Note: the PDK is modified. The flow below ran on IHP SG13G2 with a modified .lib file, in which the cells' delays, pin capacitances and power were randomly rescaled. The results are therefore not those of the original IHP SG13G2. The other PDK files (.lef, .gds, wire RC) are unchanged.

## src/rtl/pe_mac_if.sv

```systemverilog
// Operand/result bundle for one pe_mac processing element.
// The master drives the operands and receives the registered partial sum.
interface pe_mac_if #(
    parameter int unsigned weightPar       = 8,
    parameter int unsigned accumulationPar = 32
);
    logic [weightPar-1:0]       activation;
    logic [weightPar-1:0]       weight;
    logic [accumulationPar-1:0] inPartialSum;
    logic [accumulationPar-1:0] outPartialSum;

    modport master (
        output activation,
        output weight,
        output inPartialSum,
        input  outPartialSum
    );

    modport slave (
        input  activation,
        input  weight,
        input  inPartialSum,
        output outPartialSum
    );
endinterface

```

## src/rtl/pe_mac.sv

```systemverilog
// Two-stage signed multiply-accumulate PE: outPartialSum = inPartialSum + activation*weight.
// Optional saturating accumulate when PE_SATURATE_EN is defined; the default build wraps.
module pe_mac #(
    parameter int unsigned weightPar       = 8,
    parameter int unsigned accumulationPar = 32
) (
    input  logic        clk,
    input  logic        rst_n,
    pe_mac_if.slave     bus
);
    localparam int unsigned PROD_W = 2 * weightPar;
    localparam int unsigned ACC_W  = accumulationPar;

    logic signed [PROD_W-1:0] act_ext_c;
    logic signed [PROD_W-1:0] wgt_ext_c;
    logic signed [PROD_W-1:0] prod_c;
    logic signed [PROD_W-1:0] prod_q;
    logic signed [ACC_W-1:0]  psum_q;
    logic signed [ACC_W-1:0]  prod_ext_c;
    logic signed [ACC_W-1:0]  sum_wrap_c;
    logic signed [ACC_W-1:0]  sum_c;
    logic signed [ACC_W-1:0]  out_q;

    // Operands widened to the full product width so the multiply is exact.
    assign act_ext_c = PROD_W'($signed(bus.activation));
    assign wgt_ext_c = PROD_W'($signed(bus.weight));
    assign prod_c    = act_ext_c * wgt_ext_c;

    // Stage 1: product and delay-matched incoming partial sum.
    always_ff @(posedge clk or negedge rst_n) begin
        if (!rst_n) begin
            prod_q <= '0;
            psum_q <= '0;
        end else begin
            prod_q <= prod_c;
            psum_q <= $signed(bus.inPartialSum);
        end
    end

    assign prod_ext_c = ACC_W'(prod_q);
    assign sum_wrap_c = prod_ext_c + psum_q;

`ifdef PE_SATURATE_EN
    localparam logic signed [ACC_W-1:0] SAT_MAX = {1'b0, {(ACC_W-1){1'b1}}};
    localparam logic signed [ACC_W-1:0] SAT_MIN = {1'b1, {(ACC_W-1){1'b0}}};

    logic ovf_c;

    // Overflow only when both addends share a sign that the wrapped sum loses.
    assign ovf_c = (prod_ext_c[ACC_W-1] == psum_q[ACC_W-1]) &&
                   (sum_wrap_c[ACC_W-1] != psum_q[ACC_W-1]);

    always_comb begin
        sum_c = sum_wrap_c;
        if (ovf_c) begin
            sum_c = psum_q[ACC_W-1] ? SAT_MIN : SAT_MAX;
        end
    end
`else
    always_comb begin
        sum_c = sum_wrap_c;
    end
`endif

    // Stage 2: registered accumulate result.
    always_ff @(posedge clk or negedge rst_n) begin
        if (!rst_n) begin
            out_q <= '0;
        end else begin
            out_q <= sum_c;
        end
    end

    assign bus.outPartialSum = out_q;

endmodule

```

## src/flat_wrapper.sv

```systemverilog
// flat-port wrapper written by rule: the top's interface ports become plain ports
module pe_mac_flat 
#(
    parameter int unsigned weightPar       = 8,
    parameter int unsigned accumulationPar = 32
)
  (clk, rst_n, bus_activation, bus_weight, bus_inPartialSum, bus_outPartialSum);
  pe_mac_if #(.weightPar(weightPar), .accumulationPar(accumulationPar)) bus_i ();
  input  logic clk;
  input  logic rst_n;
  input wire logic [$bits(bus_i.activation)-1:0] bus_activation;
  input wire logic [$bits(bus_i.weight)-1:0] bus_weight;
  input wire logic [$bits(bus_i.inPartialSum)-1:0] bus_inPartialSum;
  output wire logic [$bits(bus_i.outPartialSum)-1:0] bus_outPartialSum;
  assign bus_i.activation = bus_activation;
  assign bus_i.weight = bus_weight;
  assign bus_i.inPartialSum = bus_inPartialSum;
  assign bus_outPartialSum = bus_i.outPartialSum;
  pe_mac #(.weightPar(weightPar), .accumulationPar(accumulationPar)) u_core (.clk(clk), .rst_n(rst_n), .bus(bus_i));
endmodule
```

## config.mk

```make
export PLATFORM = ihp-sg13g2
export DESIGN_NAME = pe_mac_flat
export DESIGN_NICKNAME = d
export VERILOG_FILES = /design/src/rtl/pe_mac_if.sv /design/src/rtl/pe_mac.sv /design/src/flat_wrapper.sv
export SDC_FILE = /design/constraint.sdc
export NUM_CORES = 1
export LEC_CHECK = 0
export ABC_AREA = 1
export BUFFER_PORTS_ARGS = -buffer_cell sg13g2_buf_2
export CAP_MARGIN = 20
export CORE_MARGIN = 17
export CORE_UTILIZATION = 45
export DETAILED_ROUTE_END_ITERATION = 6
export LIB_FILES = /design/modified/sg13g2_stdcell_typ_1p20V_25C.lib
export PLACE_DENSITY = 0.64
export SYNTH_ARGS = -nofsm -noshare
export SYNTH_HDL_FRONTEND = slang
export SYNTH_SLANG_ARGS = --single-unit
```

## constraint.sdc

```tcl
create_clock -name clk -period 1.57 [get_ports clk]
set_clock_uncertainty 0.15 [all_clocks]
set_input_delay 0.157 -clock clk [delete_from_list [all_inputs] [get_ports clk]]
set_output_delay 0.157 -clock clk [all_outputs]
set_load 0.01 [all_outputs]
```

## ihp-sg13g2_excerpts/config.mk

```make
# Some lines of ihp-sg13g2/config.mk
# The design's config.mk overrides what is set with ?=.
export DONT_USE_CELLS += \
sg13g2_lgcp_1 \
sg13g2_sighold \
sg13g2_slgcp_1 \
sg13g2_dfrbp_2
export IO_PLACER_V ?= Metal2
export IO_PLACER_H ?= Metal3
export CORE_MARGIN ?= 17.5
export PLACE_DENSITY ?= 0.65
export MIN_ROUTING_LAYER    ?= Metal2
export MAX_ROUTING_LAYER    ?= Metal5
```

## ihp-sg13g2_excerpts/tech.lef

```lef
# Some lines of ihp-sg13g2/lef/sg13g2_tech.lef
LAYER Metal1
  TYPE ROUTING ;
  DIRECTION HORIZONTAL ;
  PITCH 0.42 ;
  WIDTH 0.16 ;
END Metal1
LAYER Metal2
  TYPE ROUTING ;
  DIRECTION VERTICAL ;
  PITCH 0.48 ;
  WIDTH 0.20 ;
END Metal2
LAYER Metal3
  TYPE ROUTING ;
  DIRECTION HORIZONTAL ;
  PITCH 0.42 ;
  WIDTH 0.20 ;
END Metal3
LAYER Metal4
  TYPE ROUTING ;
  DIRECTION VERTICAL ;
  PITCH 0.48 ;
  WIDTH 0.20 ;
END Metal4
LAYER Metal5
  TYPE ROUTING ;
  DIRECTION HORIZONTAL ;
  PITCH 0.42 ;
  WIDTH 0.20 ;
END Metal5
# Some lines of ihp-sg13g2/lef/sg13g2_stdcell.lef
SITE CoreSite
  CLASS CORE ;
  SIZE 0.48 BY 3.78 ;
END CoreSite
```

## ihp-sg13g2_excerpts/setRC.tcl

```tcl
# Some lines of ihp-sg13g2/setRC.tcl
# kohm/um and pF/um, for estimates until the routed wires are extracted.
set_layer_rc -layer Metal2 -resistance 2.53519E-03 -capacitance 1.69121E-04
set_layer_rc -layer Metal3 -resistance 1.54329E-03 -capacitance 1.82832E-04
set_layer_rc -layer Metal4 -resistance 6.31424E-04 -capacitance 1.66454E-04
set_layer_rc -layer Metal5 -resistance 6.84051E-04 -capacitance 8.57431E-05
set_wire_rc -signal -resistance 2.07259E-03 -capacitance 1.73072E-04
set_wire_rc -clock -resistance 2.48603E-03 -capacitance 1.44812E-04
```

## ihp-sg13g2_excerpts/modified/cells.lib

```liberty
/* Modified .lib (not the original IHP SG13G2 values) */
/* Excerpt of the modified library that the flow read. It holds, for a selection of cell families,
   the type with the most total area after synthesis of the first run. It also covers part of the
   worst setup path after layout of the first run. Some of that path's arcs have their delay table,
   with only the index points near the path's slews and loads. Of an arc's conditions, only those
   that set its delay on the path are kept. The other tables are samples, cut to their first index
   points. Everything else is left out. */
/* /design/modified/sg13g2_stdcell_typ_1p20V_25C.lib (modified) */
library (sg13g2_stdcell_typ_1p20V_25C) {
  delay_model : table_lookup;
  capacitive_load_unit (1,pf);
  leakage_power_unit : "1pW";
  time_unit : "1ns";
  voltage_unit : "1V";
  nom_voltage : 1.2;
  power_lut_template (POWER_7x7ds1) {
    variable_1 : input_transition_time;
    variable_2 : total_output_net_capacitance;
  }
  lu_table_template (TIMING_DELAY_7x7ds1) {
    variable_1 : input_net_transition;
    variable_2 : total_output_net_capacitance;
  }
  power_lut_template (passive_POWER_7x1ds1) {
    variable_1 : input_transition_time;
  }
  cell (sg13g2_a21oi_1) {
    area : 9.072;
    cell_leakage_power : 75.5548;
    pin (Y) {
      direction : "output";
      function : "!((A1*A2)+B1)";
      timing () {
        related_pin : "A1";
        timing_sense : negative_unate;
        timing_type : combinational;
        cell_rise (TIMING_DELAY_7x7ds1) {
          index_1 ("0.0186, 0.0966, 0.174");
          index_2 ("0.001, 0.0234");
          values ( \
            "0.0281461, 0.107222", \
            "0.0435887, 0.126697", \
            "0.052042, 0.143071" \
          );
        }
      }
    }
    pin (A1) {
      direction : "input";
      capacitance : 0.00250155;
    }
    pin (A2) {
      direction : "input";
      capacitance : 0.00253108;
    }
    pin (B1) {
      direction : "input";
      capacitance : 0.00238898;
    }
  }
  cell (sg13g2_and2_1) {
    area : 9.072;
    cell_leakage_power : 99.0792;
    pin (X) {
      direction : "output";
      function : "(A*B)";
      timing () {
        related_pin : "A";
        timing_sense : positive_unate;
        timing_type : combinational;
        cell_rise (TIMING_DELAY_7x7ds1) {
          index_1 ("0.0186, 0.0966");
          index_2 ("0.001, 0.0234");
          values ( \
            "0.0483972, 0.0986099", \
            "0.0718957, 0.122819" \
          );
        }
      }
    }
    pin (A) {
      direction : "input";
      capacitance : 0.00251713;
    }
    pin (B) {
      direction : "input";
      capacitance : 0.00251076;
    }
  }
  cell (sg13g2_buf_2) {
    area : 9.072;
    pin (X) {
      direction : "output";
      function : "A";
      timing () {
        related_pin : "A";
        timing_sense : positive_unate;
        timing_type : combinational;
        cell_rise (TIMING_DELAY_7x7ds1) {
          index_1 ("0.0186, 0.0966, 0.174");
          index_2 ("0.001, 0.0468, 0.078");
          values ( \
            "0.0358837, 0.0807693, 0.108779", \
            "0.0598454, 0.105423, 0.133402", \
            "0.0753491, 0.121875, 0.149896" \
          );
        }
      }
    }
    pin (A) {
      direction : "input";
      capacitance : 0.00196444;
    }
  }
  cell (sg13g2_buf_8) {
    area : 23.5872;
    cell_leakage_power : 748.105;
    pin (X) {
      direction : "output";
      function : "A";
    }
    pin (A) {
      direction : "input";
      capacitance : 0.00642433;
    }
  }
  cell (sg13g2_dfrbpq_1) {
    area : 48.9888;
    cell_leakage_power : 520.726;
    pin (Q) {
      direction : "output";
      function : "IQ";
      timing () {
        related_pin : "CLK";
        timing_sense : non_unate;
        timing_type : rising_edge;
        cell_rise (TIMING_DELAY_7x7ds1) {
          index_1 ("0.0186, 0.0966");
          index_2 ("0.001, 0.0234, 0.039");
          values ( \
            "0.0890978, 0.126287, 0.150977", \
            "0.110513, 0.14803, 0.172786" \
          );
        }
      }
    }
    pin (CLK) {
      direction : "input";
      capacitance : 0.00204956;
      internal_power () {
        rise_power (passive_POWER_7x1ds1) {
          index_1 ("0.0186, 0.0966, 0.174");
          values ( \
            "0.0119305, 0.0115133, 0.0115419" \
          );
        }
      }
    }
    pin (D) {
      direction : "input";
      capacitance : 0.00105052;
    }
    pin (RESET_B) {
      direction : "input";
      capacitance : 0.00376413;
    }
    ff (IQ,IQN) {
      clear : "RESET_B'";
      clocked_on : "CLK";
      next_state : "D";
    }
  }
  cell (sg13g2_inv_1) {
    area : 5.4432;
    cell_leakage_power : 51.6626;
    pin (Y) {
      direction : "output";
      function : "!(A)";
      timing () {
        related_pin : "A";
        timing_sense : negative_unate;
        timing_type : combinational;
        cell_rise (TIMING_DELAY_7x7ds1) {
          index_1 ("0.0186, 0.0966");
          index_2 ("0.001, 0.0234");
          values ( \
            "0.0166574, 0.0687665", \
            "0.0322651, 0.103177" \
          );
        }
      }
    }
    pin (A) {
      direction : "input";
      capacitance : 0.00209324;
    }
  }
  cell (sg13g2_nand2_1) {
    area : 7.2576;
    cell_leakage_power : 77.1833;
    pin (Y) {
      direction : "output";
      function : "!(A*B)";
    }
    pin (A) {
      direction : "input";
      capacitance : 0.00207787;
    }
    pin (B) {
      direction : "input";
      capacitance : 0.00214425;
    }
  }
  cell (sg13g2_nand2_2) {
    area : 10.8864;
    pin (Y) {
      direction : "output";
      function : "!(A*B)";
      timing () {
        related_pin : "A";
        timing_sense : negative_unate;
        timing_type : combinational;
        cell_rise (TIMING_DELAY_7x7ds1) {
          index_1 ("0.0186, 0.0966");
          index_2 ("0.001, 0.0468");
          values ( \
            "0.0165603, 0.0702214", \
            "0.0315672, 0.104775" \
          );
        }
      }
    }
    pin (A) {
      direction : "input";
      capacitance : 0.00402597;
    }
    pin (B) {
      direction : "input";
      capacitance : 0.00411345;
    }
  }
  cell (sg13g2_nor2_1) {
    area : 7.2576;
    cell_leakage_power : 89.5574;
    pin (Y) {
      direction : "output";
      function : "!(A+B)";
      timing () {
        related_pin : "A";
        timing_sense : negative_unate;
        timing_type : combinational;
        cell_rise (TIMING_DELAY_7x7ds1) {
          index_1 ("0.0186, 0.0966");
          index_2 ("0.001, 0.0234");
          values ( \
            "0.0251687, 0.10375", \
            "0.0393664, 0.122424" \
          );
        }
      }
      internal_power () {
        related_pin : "B";
        rise_power (POWER_7x7ds1) {
          index_1 ("0.0186, 0.0966, 0.174");
          index_2 ("0.001, 0.0234");
          values ( \
            "0.00388612, 0.00461298", \
            "0.003741, 0.00417232", \
            "0.00400908, 0.00413384" \
          );
        }
      }
    }
    pin (A) {
      direction : "input";
      capacitance : 0.00304068;
    }
    pin (B) {
      direction : "input";
      capacitance : 0.00291906;
    }
  }
  cell (sg13g2_nor2b_2) {
    area : 12.7008;
    pin (Y) {
      direction : "output";
      function : "!(A+!B_N)";
      timing () {
        related_pin : "A";
        timing_sense : negative_unate;
        timing_type : combinational;
        cell_rise (TIMING_DELAY_7x7ds1) {
          index_1 ("0.0186, 0.0966, 0.174");
          index_2 ("0.001, 0.0468, 0.078");
          values ( \
            "0.0184331, 0.100151, 0.154255", \
            "0.0307832, 0.121346, 0.175534", \
            "0.0370219, 0.141493, 0.196454" \
          );
        }
        cell_fall (TIMING_DELAY_7x7ds1) {
          index_1 ("0.0186, 0.0966");
          index_2 ("0.001, 0.0468");
          values ( \
            "0.0120313, 0.0457271", \
            "0.0235773, 0.0734472" \
          );
        }
      }
    }
    pin (A) {
      direction : "input";
      capacitance : 0.00567165;
    }
    pin (B_N) {
      direction : "input";
      capacitance : 0.00268047;
    }
  }
  cell (sg13g2_o21ai_1) {
    area : 9.072;
    cell_leakage_power : 134.238;
    pin (Y) {
      direction : "output";
      function : "!((A1+A2)*B1)";
      timing () {
        related_pin : "A1";
        timing_sense : negative_unate;
        timing_type : combinational;
        cell_rise (TIMING_DELAY_7x7ds1) {
          index_1 ("0.0186, 0.0966, 0.174");
          index_2 ("0.001, 0.0234");
          values ( \
            "0.0474575, 0.158775", \
            "0.0676973, 0.181783", \
            "0.0808576, 0.201473" \
          );
        }
      }
    }
    pin (A1) {
      direction : "input";
      capacitance : 0.00256238;
    }
    pin (A2) {
      direction : "input";
      capacitance : 0.00253886;
    }
    pin (B1) {
      direction : "input";
      capacitance : 0.00243932;
    }
  }
  cell (sg13g2_xnor2_1) {
    area : 14.5152;
    cell_leakage_power : 251.249;
    pin (Y) {
      direction : "output";
      function : "!(A^B)";
      timing () {
        related_pin : "B";
        timing_sense : positive_unate;
        timing_type : combinational;
        when : "A";
        cell_rise (TIMING_DELAY_7x7ds1) {
          index_1 ("0.0186, 0.0966, 0.174, 0.3294");
          index_2 ("0.001, 0.0234");
          values ( \
            "0.0490118, 0.0971251", \
            "0.0722383, 0.121437", \
            "0.0876089, 0.137451", \
            "0.10932, 0.16096" \
          );
        }
        cell_fall (TIMING_DELAY_7x7ds1) {
          index_1 ("0.0186, 0.0966, 0.174");
          index_2 ("0.001, 0.0234, 0.039");
          values ( \
            "0.0517967, 0.117497, 0.163305", \
            "0.0748498, 0.142287, 0.188253", \
            "0.0898186, 0.158089, 0.204039" \
          );
        }
      }
      timing () {
        related_pin : "B";
        timing_sense : non_unate;
        timing_type : combinational;
        cell_rise (TIMING_DELAY_7x7ds1) {
          index_1 ("0.0186, 0.0966, 0.174");
          index_2 ("0.001, 0.0234, 0.039");
          values ( \
            "0.0339408, 0.129751, 0.194568", \
            "0.0543162, 0.155681, 0.220706", \
            "0.0670947, 0.180358, 0.246081" \
          );
        }
      }
      internal_power () {
        related_pin : "B";
        rise_power (POWER_7x7ds1) {
          index_1 ("0.0186, 0.0966");
          index_2 ("0.001, 0.0234");
          values ( \
            "0.00978423, 0.00974357", \
            "0.00936949, 0.0095634" \
          );
        }
      }
    }
    pin (A) {
      direction : "input";
      capacitance : 0.00556557;
    }
    pin (B) {
      direction : "input";
      capacitance : 0.00503743;
    }
  }
}
```

(results with the modified .lib)
; Word-level counts from Yosys, hierarchy flattened
; Index checks and enable logic that the tools add are counted.
; Widths: inputs -> output; s select.
[op_classes]
n_addsub = 1
mul = 1
[ops]
columns = cell, n
row1 = $add 16x32->32, 1
row2 = $mul 8x8->16, 1
[word_totals]
ff_bits = 80
inputBits = 50
output_inout_bits = 32

; Logic depth before layout (Yosys ltp)
; Gate-level depths: netlist of the first run.
[depth]
depth_word = 1
ltp_mapped = 32

; Worst setup path after synthesis of the first run
; No wires, ideal clock.
[synth_path]
path_type = input port to flip-flop
from = input port bus_weight[6]
to = register u_core.prod_q[14]
setup_time_ns = 0.066
arrival_time_ns = 1.273
required_time_ns = 1.354
setup_slack_ns = 0.082
path_stages = 26
n_path_buf = 1
path_cell_list = buf_8 nand2_1 xnor2_1 xnor2_1 xnor2_1 xnor2_1 nand2_2 nor2b_1 xnor2_1 xnor2_1 nor2_2 nor2_1 nor2b_2 nor2_2 nor2b_1 nor2b_2 nor2b_2 nor2b_2 nor2b_2 nor2b_2 nor2b_2 nor2b_2 nor2b_2 nor2b_2 nor2b_2 nor2_1
[synth_between]
elab_chain_len = 1
[synth_rtl]
columns = item, line_no
row1 = start: declaration, flat_wrapper.sv:12  ; input wire logic [$bits(bus_i.weight)-1:0] bus_weight;
row2 = $mul 8x8->16, pe_mac.sv:27  ; assign prod_c = act_ext_c * wgt_ext_c;
row3 = net u_core.prod_c[14], pe_mac.sv:16  ; logic signed [PROD_W-1:0] prod_c;
row4 = end signal: assignment, pe_mac.sv:35  ; prod_q <= prod_c;
row5 = end: declaration, pe_mac.sv:17  ; logic signed [PROD_W-1:0] prod_q;
; The timed path passes the listed nets, and every way through them passes these cells.

; Final worst setup path of the first run
; Same ends and word-level chain as after synthesis.

; Use of the excerpt's cells after synthesis of the first run
[synth_cells_by_type]
columns = lib_cell, n, total_area_um2
row1 = dfrbpq_1, 80, 3919.1
row2 = xnor2_1, 101, 1466.0
row3 = nor2_1, 190, 1378.9
row4 = nand2_1, 68, 493.5
row5 = inv_1, 72, 391.9
row6 = a21oi_1, 34, 308.4
row7 = o21ai_1, 31, 281.2
row8 = buf_8, 11, 259.5
row9 = nor2b_2, 13, 165.1
row10 = nand2_2, 13, 141.5
row11 = and2_1, 4, 36.3
row12 = buf_2, 1, 9.1
row13 = other types (17), 211, 2287.8
row14 = all cells, 829, 11138.5

; Worst setup path after layout of the first run, arc by arc
; Extracted parasitics: loads include the wires, and delays are computed at the effective capacitance, not at the whole load.
[layout_path_start]
path_type = input port to flip-flop
port_arrival_ns = 0.1570
[layout_arcs]
columns = lib_cell, pins, edge_in_out, wire_delay_in_ns, in_slew_ns, fanout, load_cap_pF, arc_delay_ns
row1 = buf_2, A -> X, rise -> rise, 0.0000, 0.0001, 8, 0.0335, 0.0617
row2 = nand2_1, B -> Y, rise -> fall, 0.0004, 0.0492, 2, 0.0108, 0.0710
row3 = xnor2_1, A -> Y, fall -> fall, 0.0001, 0.0609, 2, 0.0103, 0.0940
row4 = xnor2_1, B -> Y, fall -> fall, 0.0001, 0.0570, 2, 0.0116, 0.0945
row5 = xnor2_1, B -> Y, fall -> fall, 0.0001, 0.0623, 2, 0.0102, 0.0919
row6 = xnor2_1, B -> Y, fall -> fall, 0.0001, 0.0577, 2, 0.0085, 0.0856
row7 = nand2_2, A -> Y, fall -> rise, 0.0001, 0.0514, 2, 0.0058, 0.0294
row8 = nor2b_1, B_N -> Y, rise -> rise, 0.0000, 0.0225, 1, 0.0061, 0.0621
row9 = xnor2_1, B -> Y, rise -> rise, 0.0001, 0.0402, 3, 0.0135, 0.0938
row10 = xnor2_1, B -> Y, rise -> rise, 0.0001, 0.0994, 1, 0.0065, 0.0848
row11 = nor2_2, B -> Y, rise -> fall, 0.0001, 0.0658, 4, 0.0162, 0.0350
row12 = nor2_1, A -> Y, fall -> rise, 0.0001, 0.0273, 1, 0.0065, 0.0462
row13 = [... 2 more ...], n/a, n/a, n/a, n/a, n/a, n/a, n/a
row14 = nor2b_1, B_N -> Y, rise -> rise, 0.0000, 0.0225, 1, 0.0063, 0.0628
row15 = nor2b_2, A -> Y, rise -> fall, 0.0000, 0.0409, 2, 0.0081, 0.0212
row16 = nor2b_2, A -> Y, fall -> rise, 0.0001, 0.0179, 1, 0.0062, 0.0277
row17 = nor2b_2, A -> Y, rise -> fall, 0.0000, 0.0265, 2, 0.0089, 0.0193
row18 = nor2b_2, A -> Y, fall -> rise, 0.0000, 0.0187, 1, 0.0063, 0.0279
row19 = nor2b_2, A -> Y, rise -> fall, 0.0000, 0.0264, 2, 0.0085, 0.0189
row20 = nor2b_2, A -> Y, fall -> rise, 0.0000, 0.0185, 1, 0.0064, 0.0281
row21 = nor2b_2, A -> Y, rise -> fall, 0.0000, 0.0271, 2, 0.0114, 0.0213
row22 = nor2b_2, A -> Y, fall -> rise, 0.0001, 0.0208, 2, 0.0099, 0.0348
row23 = nor2b_2, A -> Y, rise -> fall, 0.0001, 0.0347, 1, 0.0062, 0.0186
row24 = nor2b_2, A -> Y, fall -> rise, 0.0000, 0.0163, 2, 0.0074, 0.0294
row25 = nor2_1, B -> Y, rise -> fall, 0.0001, 0.0292, 1, 0.0015, 0.0156
[layout_capture]
arrival_time_ns = 1.3798
required_time_ns = 1.5057
setup_slack_ns = 0.1259

(results with the modified .lib)
==> results of run 1 <==
## stage by stage
step	hold slack [ns]	power, W	setup WS (ns)	util, %
after floorplan	-0.00932	0.00765	0.0817	-
after global placement	0.0116	0.00864	0.00176	50.4
after detailed placement	0.0129	0.00870	-0.0417	50.4
after CTS	0.00954	0.0114	0.00155	55.7
after global routing	0.0170	0.0120	-0.00833	56.6
final	0.0141	0.0114	0.126	56.6
## area by class of cell
cell class / instances / share of cell area, %
Inverter: 80 / 3.33
Sequential cell: 80 / 28.5
Multi-Input combinational cell: 650 / 47.8
Timing Repair Buffer: 220 / 15.0
Clock buffer: 17 / 5.44
## report_power, final
group	total [W]	internal, W	switching [W]
sequential	0.00404	0.00393	0.000104
combinational	0.00481	0.00294	0.00187
clock	0.00259	0.00208	0.000507
total	0.0114	0.00895	0.00248
## state kept, by name, summed over array words and instances (netlist names)
name	flops
u_core.prod_q	16
u_core.psum_q	32
u_core.bus.outPartialSum	32
## repair_timing
item | CTS | global route
hold buffers | 33 | 0
setup buffers | 0 | 7
endpoints found under the hold margin | 33 | 0
setup endpoints to repair | 0 | 11
gates resized for setup | 0 | 35
## final timing paths
kind / slack, ns / end / cells past startpoint / from
setup / recovery: 0.13 / u_core.prod_q[14] / 26 / bus_weight[6]
setup reg to reg: 0.16 / u_core.bus.outPartialSum[31] / 26 / u_core.psum_q[1]
max in group asynchronous: 0.73 / u_core.psum_q[31] / 5 / rst_n
hold / removal: 0.01 / u_core.prod_q[0] / 3 / bus_activation[0]
min in group asynchronous: 0.20 / u_core.bus.outPartialSum[21] / 2 / rst_n
hold reg to reg: 0.01 / u_core.bus.outPartialSum[0] / 1 / u_core.psum_q[0]
## routing by layer
| layer | vias to the layer above | track usage, % | part of all wire, % |
|---|---|---|---|
| Metal1 | 3069 | - | - |
| Metal2 | 2207 | 17.3 | 57 |
| Metal3 | 33 | 10.9 | 42 |
| Metal4 | 0 | 0.0851 | 1.2 |
| Metal5 | - | 0 | 0 |
## layout by cell type, fill, tap and decap left out, types with 5 or more instances in the layout
cell type and n:
xor2_1 43, nand2_1 66, nor2_1 180, o21ai_1 31
buf_1 97, dfrbpq_1 80, inv_2 7, nand2b_1 5
nor3_1 37, nor2b_1 58, nand2_2 15, nor2_2 26
a21oi_2 10, xnor2_1 101, nor2b_2 19, dlygate4sd3_1 33
buf_16 16, nor3_2 17, a21oi_1 30, buf_2 90
inv_1 71
## critical path, stage by stage
cell	delay (ns)
buf_2	0.06
nand2_1	0.07
xnor2_1	0.09
xnor2_1	0.09
xnor2_1	0.09
xnor2_1	0.09
nand2_2	0.03
nor2b_1	0.06
xnor2_1	0.09
xnor2_1	0.08
nor2_2	0.03
nor2_1	0.05
nor2b_2	0.02
nor2_2	0.03
nor2b_1	0.06
nor2b_2	0.02
nor2b_2	0.03
nor2b_2	0.02
nor2b_2	0.03
nor2b_2	0.02
nor2b_2	0.03
nor2b_2	0.02
nor2b_2	0.03
nor2b_2	0.02
nor2b_2	0.03
nor2_1	0.02
## kinds of logic (layout without fill, tap and decap cells)
| logic type | Yosys count | in the layout | share of synthesized area [%] |
|---|---|---|---|
| compound gates | 76 | 76 | 6.61 |
| xor+xnor | 144 | 144 | 18.8 |
| buf+inv | 99 | 317 | 7.17 |
| flops | 80 | 80 | 35.2 |
| simple gates | 430 | 430 | 32.3 |
==> metrics, run 1 <==
area of the core=24,300 sq um; Tcrit/Tclk final=92.0%; wire per inst=17.4 microns; fillers=1,434; Critical Path RT=1.51 ns; Leakage Power=887 nW; largest area contributor in the netlist=dfrbpq_1; crit path DAT=1.38 ns; Area growth, synth to finish=23.7%; Hold Violations, Final=0; TNS Setup=0 ns; CTS tree=built; post-synthesis cell area=11,100 sq um; Seq/Total Area, Yosys=35.2%; vias in the first global route=5,590; multi-input logic area=6590 sq um; layout cell share with drive strength beyond 1=19.6%; Antenna diodes=0; Horiz. Die Dim=191 microns; Seq. cell area=3920 sq um; crit start category=input port; post-route minimum period=1.44 ns; Final Setup Violations=0; grt ovf=0; Area contributors post-synth=dfrbpq_1, xnor2_1, nor2_1; Tap Cells=0; Num CTS Buffers=17; syn_nets=879; drt total wl=18,200 microns; post-route cell area=13,800 sq um; Worst Max-Slew Pin Slew=0.129 ns; Die H=191 microns; placed cell count=990; #FFs+latches synth=80; Tot GR Track Use=6.90%; Routed Metal4 length=224 microns; Crit Path Max Fanout=8; share of the synthesized area in the top cell type=35.2%; nets=1,099; number of DRC violations after detailed-routing iteration 0=192; WS Path Type=in2reg; Antenna Nets Post-Route=0; Vias=5,309; die area=36,600 sq um; Non-Filler Instances=1,047; synth unique cells=29; CTS Buffer Depth=2; relative slew slack=94.9%; Avg Cell Area, Syn=13.4 sq um; pwr dens=830 nW/um^2; status=complete, but fails checks; top cells by count, synth=nor2_1, xnor2_1, dfrbpq_1; CTS sink cnt=80; clk root buf=buf_8; Yosys warning count=1; PortBufs=81; wire length on Metal3=7670 microns; max-fanout violation count=1; initial antenna violation count=0; Via density=5.07; Residual DRC=0; nature of the critical path endpoint=flip-flop; TritonRoute pass-1 iters=4; Placer Congestion=0.494; Ports=82; most common cell in the netlist=nor2_1; max-cap check violation count=0; H-tree levels=4; Mapped Cells=829; site row count=41; VDD IR-drop max=16.3 mV; Metal2 WL=10,300 microns; DP Area=12,300 sq um; Reg clk slew, reported paths=0.01 ns; Worst-Skew Late Latency=0.15 ns; failing checks=fanout limit; Top FF cell, synth=dfrbpq_1; DP HPWL=14,400 microns; fmax=0.692 GHz; Initial Util=45.8%; final max-slew violation count=0; largest net degree at the start of global routing=17; first-pass GRT wire length=30,600 microns; Hold Path Class=in2reg
(Power assumes the default switching activity.)
==> inputs of run 2 (changes only) <==
--- a/config.mk
+++ b/config.mk
@@ -13,6 +13,7 @@
 export DETAILED_ROUTE_END_ITERATION = 6
 export LIB_FILES = /design/modified/sg13g2_stdcell_typ_1p20V_25C.lib
 export PLACE_DENSITY = 0.64
+export REMOVE_ABC_BUFFERS = 1
 export SYNTH_ARGS = -nofsm -noshare
 export SYNTH_HDL_FRONTEND = slang
 export SYNTH_SLANG_ARGS = --single-unit
(results with the modified .lib)
==> metrics, run 2 (synthesized netlist as in run 1, its figures left out) <==
Tcrit/Tclk final=93.2% (+1.2 points); CP max stage cell=dfrbpq_1; Leakage Power=913 nW (+3.0%); NetSw=0.00244 W (-1.5%); Hold Path Class=reg2reg; Worst-Skew Late Latency=0.16 ns (about the same); clk root buf=buf_8; wire per inst=17.3 microns (-0.69%); DP HPWL=14,300 microns (-0.74%); Residual DRC=0 (unchanged); CP Buf/Inv Count=0 (-1); max-fanout violation count=1 (unchanged); CP top delay family=simple AND/OR/NAND/NOR gates; first-pass GRT wire length=29,600 microns (-3.1%); Num CTS Buffers=17 (unchanged); Crit Path Max Fanout=3 (-5); Seq pwr share=35.7% (+0.4 points); Clk network pwr share=22.8% (about the same); grt Metal3 use=10.6% (-0.32 points); Hold Violations, Final=0 (unchanged); post-route minimum period=1.46 ns (+0.0194 ns); initial antenna violation count=0 (unchanged); CTS tree=built; Via density=5.11 (+0.68%); Ports=82 (unchanged); vias in the first global route=5,482 (-1.9%); most common library cell in the layout ignoring fill and taps=nor2_1; DP Area=12,200 sq um (-0.90%); Antenna diodes=0 (unchanged); most frequent CP cell=nor2_1; crit path DAT=1.41 ns (+0.03 ns); drt total wl=17,700 microns (-2.7%); layout cell share with drive strength beyond 1=16.8% (-2.8 points); H-tree levels=4 (unchanged); VDD IR-drop max=10.6 mV (-35%); number of DRC violations after detailed-routing iteration 0=204 (+6.3%); Initial Util=45.8% (unchanged); Vias=5,238 (-1.3%); Slowest Stage Delay on Critical Path=0.10 ns (about the same); area of the core=24,300 sq um (unchanged); PortBufs=81 (unchanged); Total Power=0.0113 W (-0.96%); Non-Filler Instances=1,026 (-2.0%); RSZ-0062 raised after global routing=no; status=complete, but fails checks; placed cell count=975 (-1.5%); Metal4 usage=0% (-0.085 points); Worst Max-Slew Pin Slew=0.156 ns (+0.0272 ns); largest net degree at the start of global routing=17 (unchanged); pwr dens=840 nW/um^2 (+1.2%); final max-slew violation count=0 (unchanged); Int Pwr=0.00888 W (-0.82%); Placer Congestion=0.492 (-0.30%); nature of the critical path endpoint=flip-flop; Reg clk slew, reported paths=0.01 ns (about the same); Logic pwr share=41.5% (-0.5 points); Area growth, synth to finish=21.0%; relative slew slack=93.8% (-1.1 points); max-cap check violation count=0 (unchanged); fmax=0.683 GHz (-1.3%); die area=36,600 sq um (unchanged); Most Crowded Layer GR=Metal2; crit start category=flip-flop; hold slack final=0.0108 ns (-0.00335 ns); postcts setup bufs=0 (unchanged); CTS sink cnt=80 (unchanged); Tap Cells=0 (unchanged); most frequent cells in the layout=nor2_1, xnor2_1, buf_2; Metal2 usage=17.1% (-0.21 points); post-route cell area=13,500 sq um (-2.1%); Tot GR Track Use=6.75% (-0.16 points); WS Path Type=reg2reg; TNS Setup=0 ns (unchanged); switching share of power=21.6% (-0.11 points); CTS Buffer Depth=2 (unchanged); Antenna Nets Post-Route=0 (unchanged); Horiz. Die Dim=191 microns (unchanged); Final Setup Violations=0 (unchanged); grt ovf=0 (unchanged); failing checks=fanout limit; Critical Path RT=1.52 ns (about the same); site row count=41 (unchanged); nets=1,078 (-1.9%); TritonRoute pass-1 iters=6 (+2); Die H=191 microns (unchanged)
run 2: cell types whose count changed in the layout (fill, tap and decap cells not counted), sizes merged:
cell         delta
buf            -22
dlygate4sd3     +1
run 2: final timing paths:
| check | end | cells after the start | startpoint | slack [ns] |
|---|---|---|---|---|
| max in group asynchronous | u_core.bus.outPartialSum[5] | 6 | rst_n | 0.73 |
| min in group asynchronous | u_core.psum_q[16] | 2 | rst_n | 0.20 |
| max | u_core.bus.outPartialSum[29] | 26 | u_core.psum_q[1] | 0.11 |
| min | u_core.bus.outPartialSum[0] | 1 | u_core.psum_q[0] | 0.01 |
| max reg2reg | u_core.bus.outPartialSum[29] | 26 | u_core.psum_q[1] | 0.11 |
| min reg2reg | u_core.bus.outPartialSum[0] | 1 | u_core.psum_q[0] | 0.01 |
run 2: layout make-up:
cell class                 instances  area [sq um]
clock buffer                      17           749
fill                            1437         10800
inverter                          80           457
multi-input combinational        650          6440
sequential                        80          3920
timing repair buffer             199          1910
run 2: layer usage:
| layer | vias up | routed length [microns] |
|---|---|---|
| Metal3 | 36 | 7420 |
| Metal2 | 2186 | 10100 |
| Metal1 | 3016 | - |
| Metal4 | 0 | 149 |
| Metal5 | - | 0 |
run 2: repair_timing:
action                                  in CTS  in global routing
hold endpoints to repair                    36                  1
resized for setup                            0                  4
hold buffers                                33                  1
endpoints found under the setup margin       0                  5
run 2: power groups by stage:
| stage | registers, W | logic [W] | clock network [W] |
|---|---|---|---|
| finish | 0.00404 | 0.00470 | 0.00259 |
| global route | 0.00408 | 0.00518 | 0.00272 |
| CTS | 0.00404 | 0.00471 | 0.00263 |
| detailed placement | 0.00405 | 0.00464 | 0 |
| global placement | 0.00405 | 0.00460 | 0 |
| floorplan | 0.00418 | 0.00339 | 0 |
run 2: metrics by stage:
step / util (%) / worst slack [ns]
floorplan: - / 0.0895
global placement: 50.0 / 0.00838
detailed placement: 50.0 / -0.0319
CTS: 55.3 / 0.0262
global route: 55.4 / 0.00922
finish: 55.4 / 0.107
==> inputs of run 3 (changes only) <==
==> constraint.sdc (replaced) <==
create_clock -name clk -period 1.57 [get_ports clk]
set_clock_uncertainty 0.15 [all_clocks]
set_input_delay 0.0785 -clock clk [delete_from_list [all_inputs] [get_ports clk]]
set_output_delay 0.0785 -clock clk [all_outputs]
set_load 0.01 [all_outputs]
(results with the modified .lib)
==> metrics, run 3 (synthesized netlist as in run 1, its figures left out) <==
status=complete, but fails checks; failing checks=hold timing, fanout limit; relative slew slack=93.8% (about the same); layout cell share with drive strength beyond 1=19.0% (+2.2 points); Reg clk slew, reported paths=0.01 ns (about the same); most common library cell in the layout ignoring fill and taps=nor2_1; area of the core=24,300 sq um (unchanged); NetSw=0.00245 W (+0.44%); max-fanout violation count=1 (unchanged); DP HPWL=14,100 microns (-1.5%); most frequent cells in the layout=nor2_1, xnor2_1, buf_2; post-route cell area=13,200 sq um (-2.1%); Non-Filler Instances=974 (-5.1%); clk root buf=buf_8; r2r setup slk=0.12 ns (about the same); fillers=1,411 (-1.8%); CP top delay family=simple AND/OR/NAND/NOR gates; largest net degree at the start of global routing=17 (unchanged); max-cap check violation count=0 (unchanged); hold slack final=-0.00304 ns (-0.0138 ns); Critical path destination=u_core.bus.outPartialSum[29]; Final Setup Violations=0 (unchanged); Antenna Nets Post-Route=0 (unchanged); WS Path Type=reg2reg; VDD IR-drop max=22.7 mV (+110%); Antenna diodes=0 (unchanged); die area=36,600 sq um (unchanged); Residual DRC=0 (unchanged); initial antenna violation count=0 (unchanged); Layout Utilization=54.3% (-1.1 points); pwr dens=851 nW/um^2 (+1.3%); nets=1,026 (-4.8%); CTS Buffer Depth=2 (unchanged); crit path from=u_core.psum_q[0]; CTS sink cnt=80 (unchanged); Logic pwr share=41.0% (-0.5 points); fmax=0.690 GHz (+0.96%); Seq pwr share=35.9% (+0.2 points); switching share of power=21.8% (+0.27 points); CTS tree=built; Tcrit/Tclk final=92.3% (-0.88 points); Num CTS Buffers=17 (unchanged); drt total wl=17,600 microns (-0.69%); vias in the first global route=5,277 (-3.7%); Int Pwr=0.00878 W (-1.2%); WP depth=26 (unchanged); Tap Cells=0 (unchanged); Hold Violations, Final=1 (+1); Crit Reg-Reg Startpoint=u_core.psum_q[0]; Total Power=0.0112 W (-0.82%); nature of the critical path endpoint=flip-flop; H-tree levels=4 (unchanged); post-route minimum period=1.45 ns (-0.0138 ns); Setup WS post-layout=0.120 ns (+0.0138 ns); crit path DAT=1.39 ns (-0.02 ns); Horiz. Die Dim=191 microns (unchanged); worst slack at placement=-0.0251 ns (+0.00687 ns); PortBufs=81 (unchanged); Crit Path Max Fanout=3 (unchanged); Placer Congestion=0.488 (-0.77%); FF-to-FF End=u_core.bus.outPartialSum[29]; final max-slew violation count=0 (unchanged); site row count=41 (unchanged); Initial Util=45.8% (unchanged); placed cell count=918 (-5.8%); CP max stage cell=dfrbpq_1; Vias=5,159 (-1.5%); TritonRoute pass-1 iters=4 (-2); Via density=5.30 (+3.8%); Area growth, synth to finish=18.5%; Hold Path Class=in2reg; grt ovf=0 (unchanged); first-pass GRT wire length=28,500 microns (-3.7%); Worst Max-Slew Pin Slew=0.154 ns (-0.00141 ns); most frequent CP cell=nor2_1; Clk network pwr share=23.0% (+0.2 points); crit start category=flip-flop; worst reg2reg path depth=26 (unchanged); DP Area=11,700 sq um (-3.5%); Worst-Skew Late Latency=0.16 ns (about the same); CP Buf/Inv Count=0 (unchanged); Slowest Stage Delay on Critical Path=0.11 ns (about the same); Ports=82 (unchanged); number of DRC violations after detailed-routing iteration 0=171 (-16%); wire per inst=18.1 microns (+4.6%); Leakage Power=939 nW (+2.9%); Tot GR Track Use=6.46% (-0.28 points); Critical Path RT=1.51 ns (about the same); Die H=191 microns (unchanged)
[run 3: cell types whose count changed in the layout (fill, tap and decap cells not counted), moves of 2 or more]
| cell | change |
|---|---|
| nand2_1 | -2 |
| nor2_1 | -4 |
| nor2_2 | +4 |
| nor2b_1 | -4 |
| buf_2 | -6 |
| nor3_1 | -6 |
| nor2b_2 | +4 |
| dlygate4sd3_1 | +2 |
| nand2_2 | +2 |
| buf_1 | -48 |
| nor3_2 | +6 |
[run 3: what timing repair did]
action / 4_1_cts / 5_1_grt
resized for setup: 0 / 24
endpoints found under the hold margin: 40 / 0
endpoints found under the setup margin: 0 / 10
hold buffers: 38 / 0
setup buffers: 0 / 3
[run 3: layout make-up]
class / instances / area [sq um] / share of cell area, %
Clock buffer: 17 / 749 / 5.68
Inverter: 80 / 463 / 3.50
Multi-Input combinational cell: 650 / 6530 / 49.5
Sequential cell: 80 / 3920 / 29.7
Timing Repair Buffer: 147 / 1540 / 11.7
[run 3: worst min-delay path by stage]
stage	from	endpoint	slack, ns	depth (start not counted)
floorplan	bus_inPartialSum[0]	u_core.psum_q[0]	-0.05	0
global placement	bus_inPartialSum[31]	u_core.psum_q[31]	-0.02	1
detailed placement	bus_inPartialSum[20]	u_core.psum_q[20]	-0.02	1
CTS	bus_activation[2]	u_core.prod_q[3]	0.01	4
global route	bus_weight[2]	u_core.prod_q[2]	0.01	4
finish	bus_weight[2]	u_core.prod_q[2]	-0.003	4
[run 3: layer usage]
metal	global-route usage [%]	routed length, microns
Metal5	0	0
Metal4	0	134
Metal3	10.4	7410
Metal2	16.0	10100
[run 3: through the flow]
step,TNS [ns],hold slack [ns]
2_1_floorplan,0,-0.0531
3_3_place_gp,0,-0.0172
3_5_place_dp,-0.0496,-0.0173
4_1_cts,0,0.0134
5_1_grt,-0.0924,0.0130
6_report,0,-0.00304
[run 3: power groups by stage]
stage / logic [W] / clock network, W / registers, W
after floorplan: 0.00339 / 0 / 0.00418
after global placement: 0.00441 / 0 / 0.00405
after detailed placement: 0.00445 / 0 / 0.00405
after CTS: 0.00454 / 0.00263 / 0.00404
after global routing: 0.00503 / 0.00270 / 0.00407
final: 0.00461 / 0.00259 / 0.00404
[run 3: tightest hold or removal path, delay by kind of cell]
kind	cells	cell delay, ns
AND/OR/NAND/NOR	1	0.03
buffers and inverters	2	0.10
XOR/XNOR	1	0.06
